File: src/rtl/gray_unwrap_multi.sv
// gray_unwrap_multi
//
// Unwraps several free-running Gray-coded counters (ring-oscillator or VCO
// phase counters sampled in the CLK_24M domain) into monotonic extended
// binary counts. Each channel decodes its GRAY_W-bit Gray sample to binary and
// keeps an EXT_W-bit signed-wrap extension above it. Wraps are found by
// comparing the top two binary bits (the quadrant) of the new sample against
// the stored previous sample:
//   q 3 -> 0 : forward wrap, extension + 1
//   q 0 -> 3 : backward wrap, extension - 1 (only when BIDIR != 0)
//   q differs by 2 : a quadrant was skipped, so the wrap direction is
//                    unknowable; flag jump_err and leave the extension alone.
// The first sample after reset or clear only primes the channel. Before
// priming there is no trustworthy previous value to compare against.
//
// Handshake: there is no back-pressure. sample_valid qualifies the gray bus for
// exactly the cycle it is high. out_valid pulses one cycle after every
// accepted sample, on the same cycle that bin_extended and the wrap pulses
// reflect that sample. A cycle with clear=1 accepts no sample.
//
// Ports:
//   CLK_24M       system clock, rising edge
//   reset         asynchronous active-low reset
//   clear         synchronous clear of all channel state, wins over sample_valid
//   sample_valid  gray holds a new sample for every channel this cycle
//   gray          channel c Gray sample at [c*GRAY_W +: GRAY_W]
//   bin_extended  channel c {extension, binary} at [c*(GRAY_W+EXT_W) +: ...]
//   out_valid     one-cycle pulse: bin_extended updated
//   wrap_up       per-channel one-cycle pulse: forward wrap applied
//   wrap_dn       per-channel one-cycle pulse: backward wrap applied
//   overflow      per-channel sticky: extension wrapped modulo 2^EXT_W
//   jump_err      per-channel sticky: quadrant skip seen
//
// GRAY_W must be at least 3 so that a quadrant spans more than one code.

module gray_unwrap_multi #(
  parameter int CHANNELS = 4,
  parameter int GRAY_W   = 6,
  parameter int EXT_W    = 6,
  parameter int BIDIR    = 1
) (
  input  logic                                CLK_24M,
  input  logic                                reset,
  input  logic                                clear,
  input  logic                                sample_valid,
  input  logic [CHANNELS*GRAY_W-1:0]          gray,
  output logic [CHANNELS*(GRAY_W+EXT_W)-1:0]  bin_extended,
  output logic                                out_valid,
  output logic [CHANNELS-1:0]                 wrap_up,
  output logic [CHANNELS-1:0]                 wrap_dn,
  output logic [CHANNELS-1:0]                 overflow,
  output logic [CHANNELS-1:0]                 jump_err
);

  localparam int OUT_W = GRAY_W + EXT_W;

  // Shared for all channels: every channel samples on the same cycle.
  logic take;
  assign take = sample_valid && !clear;

  always_ff @(posedge CLK_24M or negedge reset) begin
    if (!reset) begin
      out_valid <= 1'b0;
    end else begin
      out_valid <= take;
    end
  end

  for (genvar c = 0; c < CHANNELS; c++) begin : g_ch
    logic [GRAY_W-1:0] g_now;
    logic [GRAY_W-1:0] b_now;
    logic [GRAY_W-1:0] bin_q;
    logic [EXT_W-1:0]  ext_q;
    logic              primed_q;
    logic              up_q;
    logic              dn_q;
    logic              ovf_q;
    logic              jerr_q;
    logic [1:0]        q_now;
    logic [1:0]        q_prev;
    logic              is_up;
    logic              is_dn;
    logic              is_jump;

    assign g_now = gray[c*GRAY_W +: GRAY_W];

    // Binary bit i is the XOR of all Gray bits from i upward.
    always_comb begin
      b_now = '0;
      for (int i = 0; i < GRAY_W; i++) begin
        b_now[i] = ^(g_now >> i);
      end
    end

    assign q_now  = b_now[GRAY_W-1 -: 2];
    assign q_prev = bin_q[GRAY_W-1 -: 2];

    always_comb begin
      is_up   = primed_q && (q_prev == 2'b11) && (q_now == 2'b00);
      is_dn   = (BIDIR != 0) && primed_q && (q_prev == 2'b00) && (q_now == 2'b11);
      // A quadrant distance of two shows up as XOR 2'b10 (0<->2, 1<->3).
      is_jump = primed_q && ((q_prev ^ q_now) == 2'b10);
    end

    always_ff @(posedge CLK_24M or negedge reset) begin
      if (!reset) begin
        bin_q    <= '0;
        ext_q    <= '0;
        primed_q <= 1'b0;
        up_q     <= 1'b0;
        dn_q     <= 1'b0;
        ovf_q    <= 1'b0;
        jerr_q   <= 1'b0;
      end else if (clear) begin
        bin_q    <= '0;
        ext_q    <= '0;
        primed_q <= 1'b0;
        up_q     <= 1'b0;
        dn_q     <= 1'b0;
        ovf_q    <= 1'b0;
        jerr_q   <= 1'b0;
      end else if (sample_valid) begin
        // The binary is always stored, even on a skip, so tracking resumes
        // from the latest position.
        bin_q    <= b_now;
        primed_q <= 1'b1;
        up_q     <= is_up;
        dn_q     <= is_dn;
        if (is_up) begin
          ext_q <= ext_q + 1'b1;
          if (ext_q == '1) begin
            ovf_q <= 1'b1;
          end
        end else if (is_dn) begin
          ext_q <= ext_q - 1'b1;
          if (ext_q == '0) begin
            ovf_q <= 1'b1;
          end
        end
        if (is_jump) begin
          jerr_q <= 1'b1;
        end
      end else begin
        // Between samples the count holds and the wrap pulses drop.
        up_q <= 1'b0;
        dn_q <= 1'b0;
      end
    end

    // The stored extension and binary are the registered output.
    assign bin_extended[c*OUT_W +: OUT_W] = {ext_q, bin_q};
    assign wrap_up[c]  = up_q;
    assign wrap_dn[c]  = dn_q;
    assign overflow[c] = ovf_q;
    assign jump_err[c] = jerr_q;
  end

endmodule

File: config.mk
export PLATFORM = ihp-sg13g2
export DESIGN_NAME = gray_unwrap_multi
export DESIGN_NICKNAME = d
export VERILOG_FILES = /design/src/rtl/gray_unwrap_multi.sv
export SDC_FILE = /design/constraint.sdc
export NUM_CORES = 1
export LEC_CHECK = 0
export BUFFER_PORTS_ARGS = -buffer_cell sg13g2_buf_2
export CORE_ASPECT_RATIO = 1.2
export CORE_MARGIN = 20
export CORE_UTILIZATION = 45
export CTS_BUF_LIST = sg13g2_buf_4 sg13g2_buf_8
export DETAILED_ROUTE_END_ITERATION = 12
export GPL_TIMING_DRIVEN = 0
export PLACE_DENSITY = 0.69
export SETUP_SLACK_MARGIN = 0.1
export SLEW_MARGIN = 20
export SYNTH_ARGS = -nofsm -noshare
export SYNTH_HDL_FRONTEND = slang
export SYNTH_SLANG_ARGS = --single-unit
File: constraint.sdc
create_clock -name CLK_24M -period 1.9 [get_ports CLK_24M]
set_clock_uncertainty 0.05 [all_clocks]
set_input_delay 0 -clock CLK_24M [delete_from_list [all_inputs] [get_ports CLK_24M]]
set_output_delay 0 -clock CLK_24M [all_outputs]
set_load 0.05 [all_outputs]
==> metrics <==
status finished, violations left; violated checks max-fanout violations; Setup Slack @ Placement 0.455 ns; critical path arrival about 1.8 ns; Die Footprint 0.0270 mm²; Setup WS post-layout roughly 0.27 ns; Starting DRT DRC Count approximately 210; Sw Share 21.0%; setup TNS 0 ns; GP Congestion 0.553; TritonCTS clock tree built; synthesized area per cell approximately 16 µm²; Slew HR 86.6%; Routed WL per cell 27.1 µm; initial antenna violation count 0; core box area 0.0149 mm²; Die X 153 µm; Taps Inserted 0; Most used DFF post-synth dfrbpq_1; gr usage total ~8.6%; CP Class in -> reg; DP Area 0.00789 mm²; Finished Cell Area approximately 0.0089 mm²; Leak 435 nW; commonest non-fill, non-tap cell in the layout buf_2; Vias 3588; Synth Warn # 1; routed wire length 16.6 mm; DRT Metal2 WL approximately 8.5 mm; Hold Path Class in -> reg; CTS Buf Count 17; Max-Cap Viols 0; startpoint class of the critical path input port; Syn Inst Count 441; commonest non-fill, non-tap cells in the layout buf_2 (92), dfrbpq_1 (66), buf_1 (64); Antenna Cells 0; Final period util 86.0%; P_int 2.84 mW; IO Port Bufs 85; CP Max Fanout 8; vias in the first global route 3602; Crit. End Element flop; post-synthesis sequential area ratio 46.6%; Metal4 wire len ~900 µm; Final #Nets 630; # rows 35; share of post-route cells with drive strength above 1 19.4%; antenna-violating nets left 0; Worst Max-Slew Pin Slew about 0.34 ns; area delta synth->final 28.1%; total global routing overflow 0; NetSw 0.754 mW; pin count of the biggest net entering global routing 17; unrepaired setup endpoints after global routing no; initial core utilization 46.5%; Max Slew Vio Count 0; CTS HTree Levels 4; PwrDens about 400 mW/mm²; root buf cell buf_4; post-layout minimum cycle time 1.63 ns; worst endpoint required time slightly above 2 ns; clock buffer depth 2; VDD IR-drop max 11.1 mV; clock latency at the later pin of the worst-skew pair 0.33 ns; sequential power share 55.4%; Synth cell types 31; syn_nets roughly 470; Seq cells post-synth 66; CTS clock-pin slew for the worst setup and hold paths 0.03 ns; clock share of power 29.8%; die height about 180 µm; wire length on Metal3 7.17 mm; Sink Count 66; DRC Markers 0; dpl hpwl 12.3 mm; Final Hold Fails 0; fmax 612 MHz; Final Util 59.5%; Syn Std Cell Area 0.00694 mm²; global-route wire length before repair approximately 25 mm; Setup-failing EPs final 0; Vias/cell around 5.8; I/O Pins 93; DRT Pass-1 Iters 4; max-fanout violation count 1; power share of the combinational group about 15%
==> final timing paths <==
kind,to,slack [ns],cells after the start,from
min reg2reg,g_ch[2].jerr_q$_DFFE_PN0P_,0.24,2,g_ch[2].jerr_q$_DFFE_PN0P_
max reg2reg,g_ch[1].dn_q$_DFF_PN0_,0.49,5,g_ch[3].primed_q$_DFFE_PN0P_
min in group asynchronous,g_ch[1].ovf_q$_DFFE_PN0P_,0.34,3,reset
max,g_ch[1].dn_q$_DFF_PN0_,0.27,9,sample_valid
min,g_ch[0].bin_q[2]$_DFFE_PN0P_,0.04,5,gray[2]
max in group asynchronous,g_ch[2].ext_q[3]$_DFFE_PN0P_,0.87,5,reset
==> flip-flops by register name, indices dropped and copies added (netlist names) <==
name	count
g_ch.primed_q	1
g_ch.jerr_q	4
g_ch.bin_q	24
g_ch.ovf_q	4
g_ch.ext_q	24
out_valid	1
g_ch.up_q	4
g_ch.dn_q	4
==> area by class of cell <==
cell class / count / area, µm²
fillers: 794 / 6040
repair buffers: 142 / 1480
flip-flops and latches: 66 / 3230
clock inverters: 14 / 76.2
plain buffers: 48 / 394
multi-input cells: 314 / 3240
inverters: 13 / 72.6
clock buffers: 17 / 392
==> critical path, cell delays in order <==
cell           delay [ns]
dlygate4sd3_1        0.34
buf_2                0.08
buf_2                0.08
buf_1                0.16
inv_1                0.18
nor2_2               0.17
nand2_1              0.19
nor4_1               0.17
dlygate4sd3_1        0.41
==> power by group through the flow <==
stage	Combinational [mW]	Sequential [mW]	Clock, mW
2_1_floorplan	0.213	2.10	0
3_3_place_gp	0.436	2.01	0
3_5_place_dp	0.461	2.01	0
4_1_cts	0.527	1.99	1.09
5_1_grt	0.572	1.99	1.15
6_report	0.530	1.99	1.07
==> layer usage <==
metal	share of wire [%]	vias to the layer above	track usage, %
Metal1	-	1853	-
Metal2	51	1620	22.4
Metal3	43	113	12.6
Metal4	5.4	2	0.459
Metal5	0.23	-	0
==> per-stage QoR <==
step / hold slack, ns / total power, mW / cells
finish: 0.0427 / 3.59 / 614
global route: 0.0547 / 3.72 / 614
global placement: 0.0846 / 2.44 / 526
floorplan: 0.0470 / 2.31 / 441
detailed placement: 0.0878 / 2.47 / 551
CTS: 0.00521 / 3.61 / 614
==> synth_stat cells (4+ instances only) <==
| cell | number | share of area, % |
|---|---|---|
| a21oi_1 | 44 | 5.8 |
| and2_1 | 11 | 1.4 |
| buf_1 | 39 | 4.1 |
| buf_2 | 7 | 0.92 |
| dfrbpq_1 | 66 | 47 |
| inv_1 | 12 | 0.94 |
| mux2_1 | 17 | 4.4 |
| nand2_1 | 28 | 2.9 |
| nand2b_1 | 4 | 0.52 |
| nand3_1 | 14 | 1.8 |
| nand3b_1 | 7 | 1.3 |
| nand4_1 | 6 | 0.94 |
| nor2_1 | 57 | 6.0 |
| nor2b_1 | 23 | 3.0 |
| nor3_1 | 10 | 1.3 |
| nor4_1 | 6 | 0.94 |
| o21ai_1 | 22 | 2.9 |
| or3_1 | 10 | 1.8 |
| or4_1 | 6 | 1.3 |
| xnor2_1 | 30 | 6.3 |
| xor2_1 | 5 | 1.0 |
==> cells by family (layout without fill, tap and decap cells) <==
| logic type | Yosys count | in the layout | share of synthesized area (%) |
|---|---|---|---|
| simple gates | 190 | 190 | 25.0 |
| flops | 66 | 66 | 46.6 |
| mux | 18 | 18 | 4.73 |
| compound gates | 71 | 71 | 9.60 |
| buf+inv | 61 | 234 | 6.72 |
| xor+xnor | 35 | 35 | 7.32 |
==> what timing repair did <==
action,CTS,global route
setup buffers,0,0
hold buffers,32,0
hold endpoints to repair,34,0
endpoints found under the setup margin,0,2
gates resized for setup,0,1
Power figures use the tool's default switching activity.
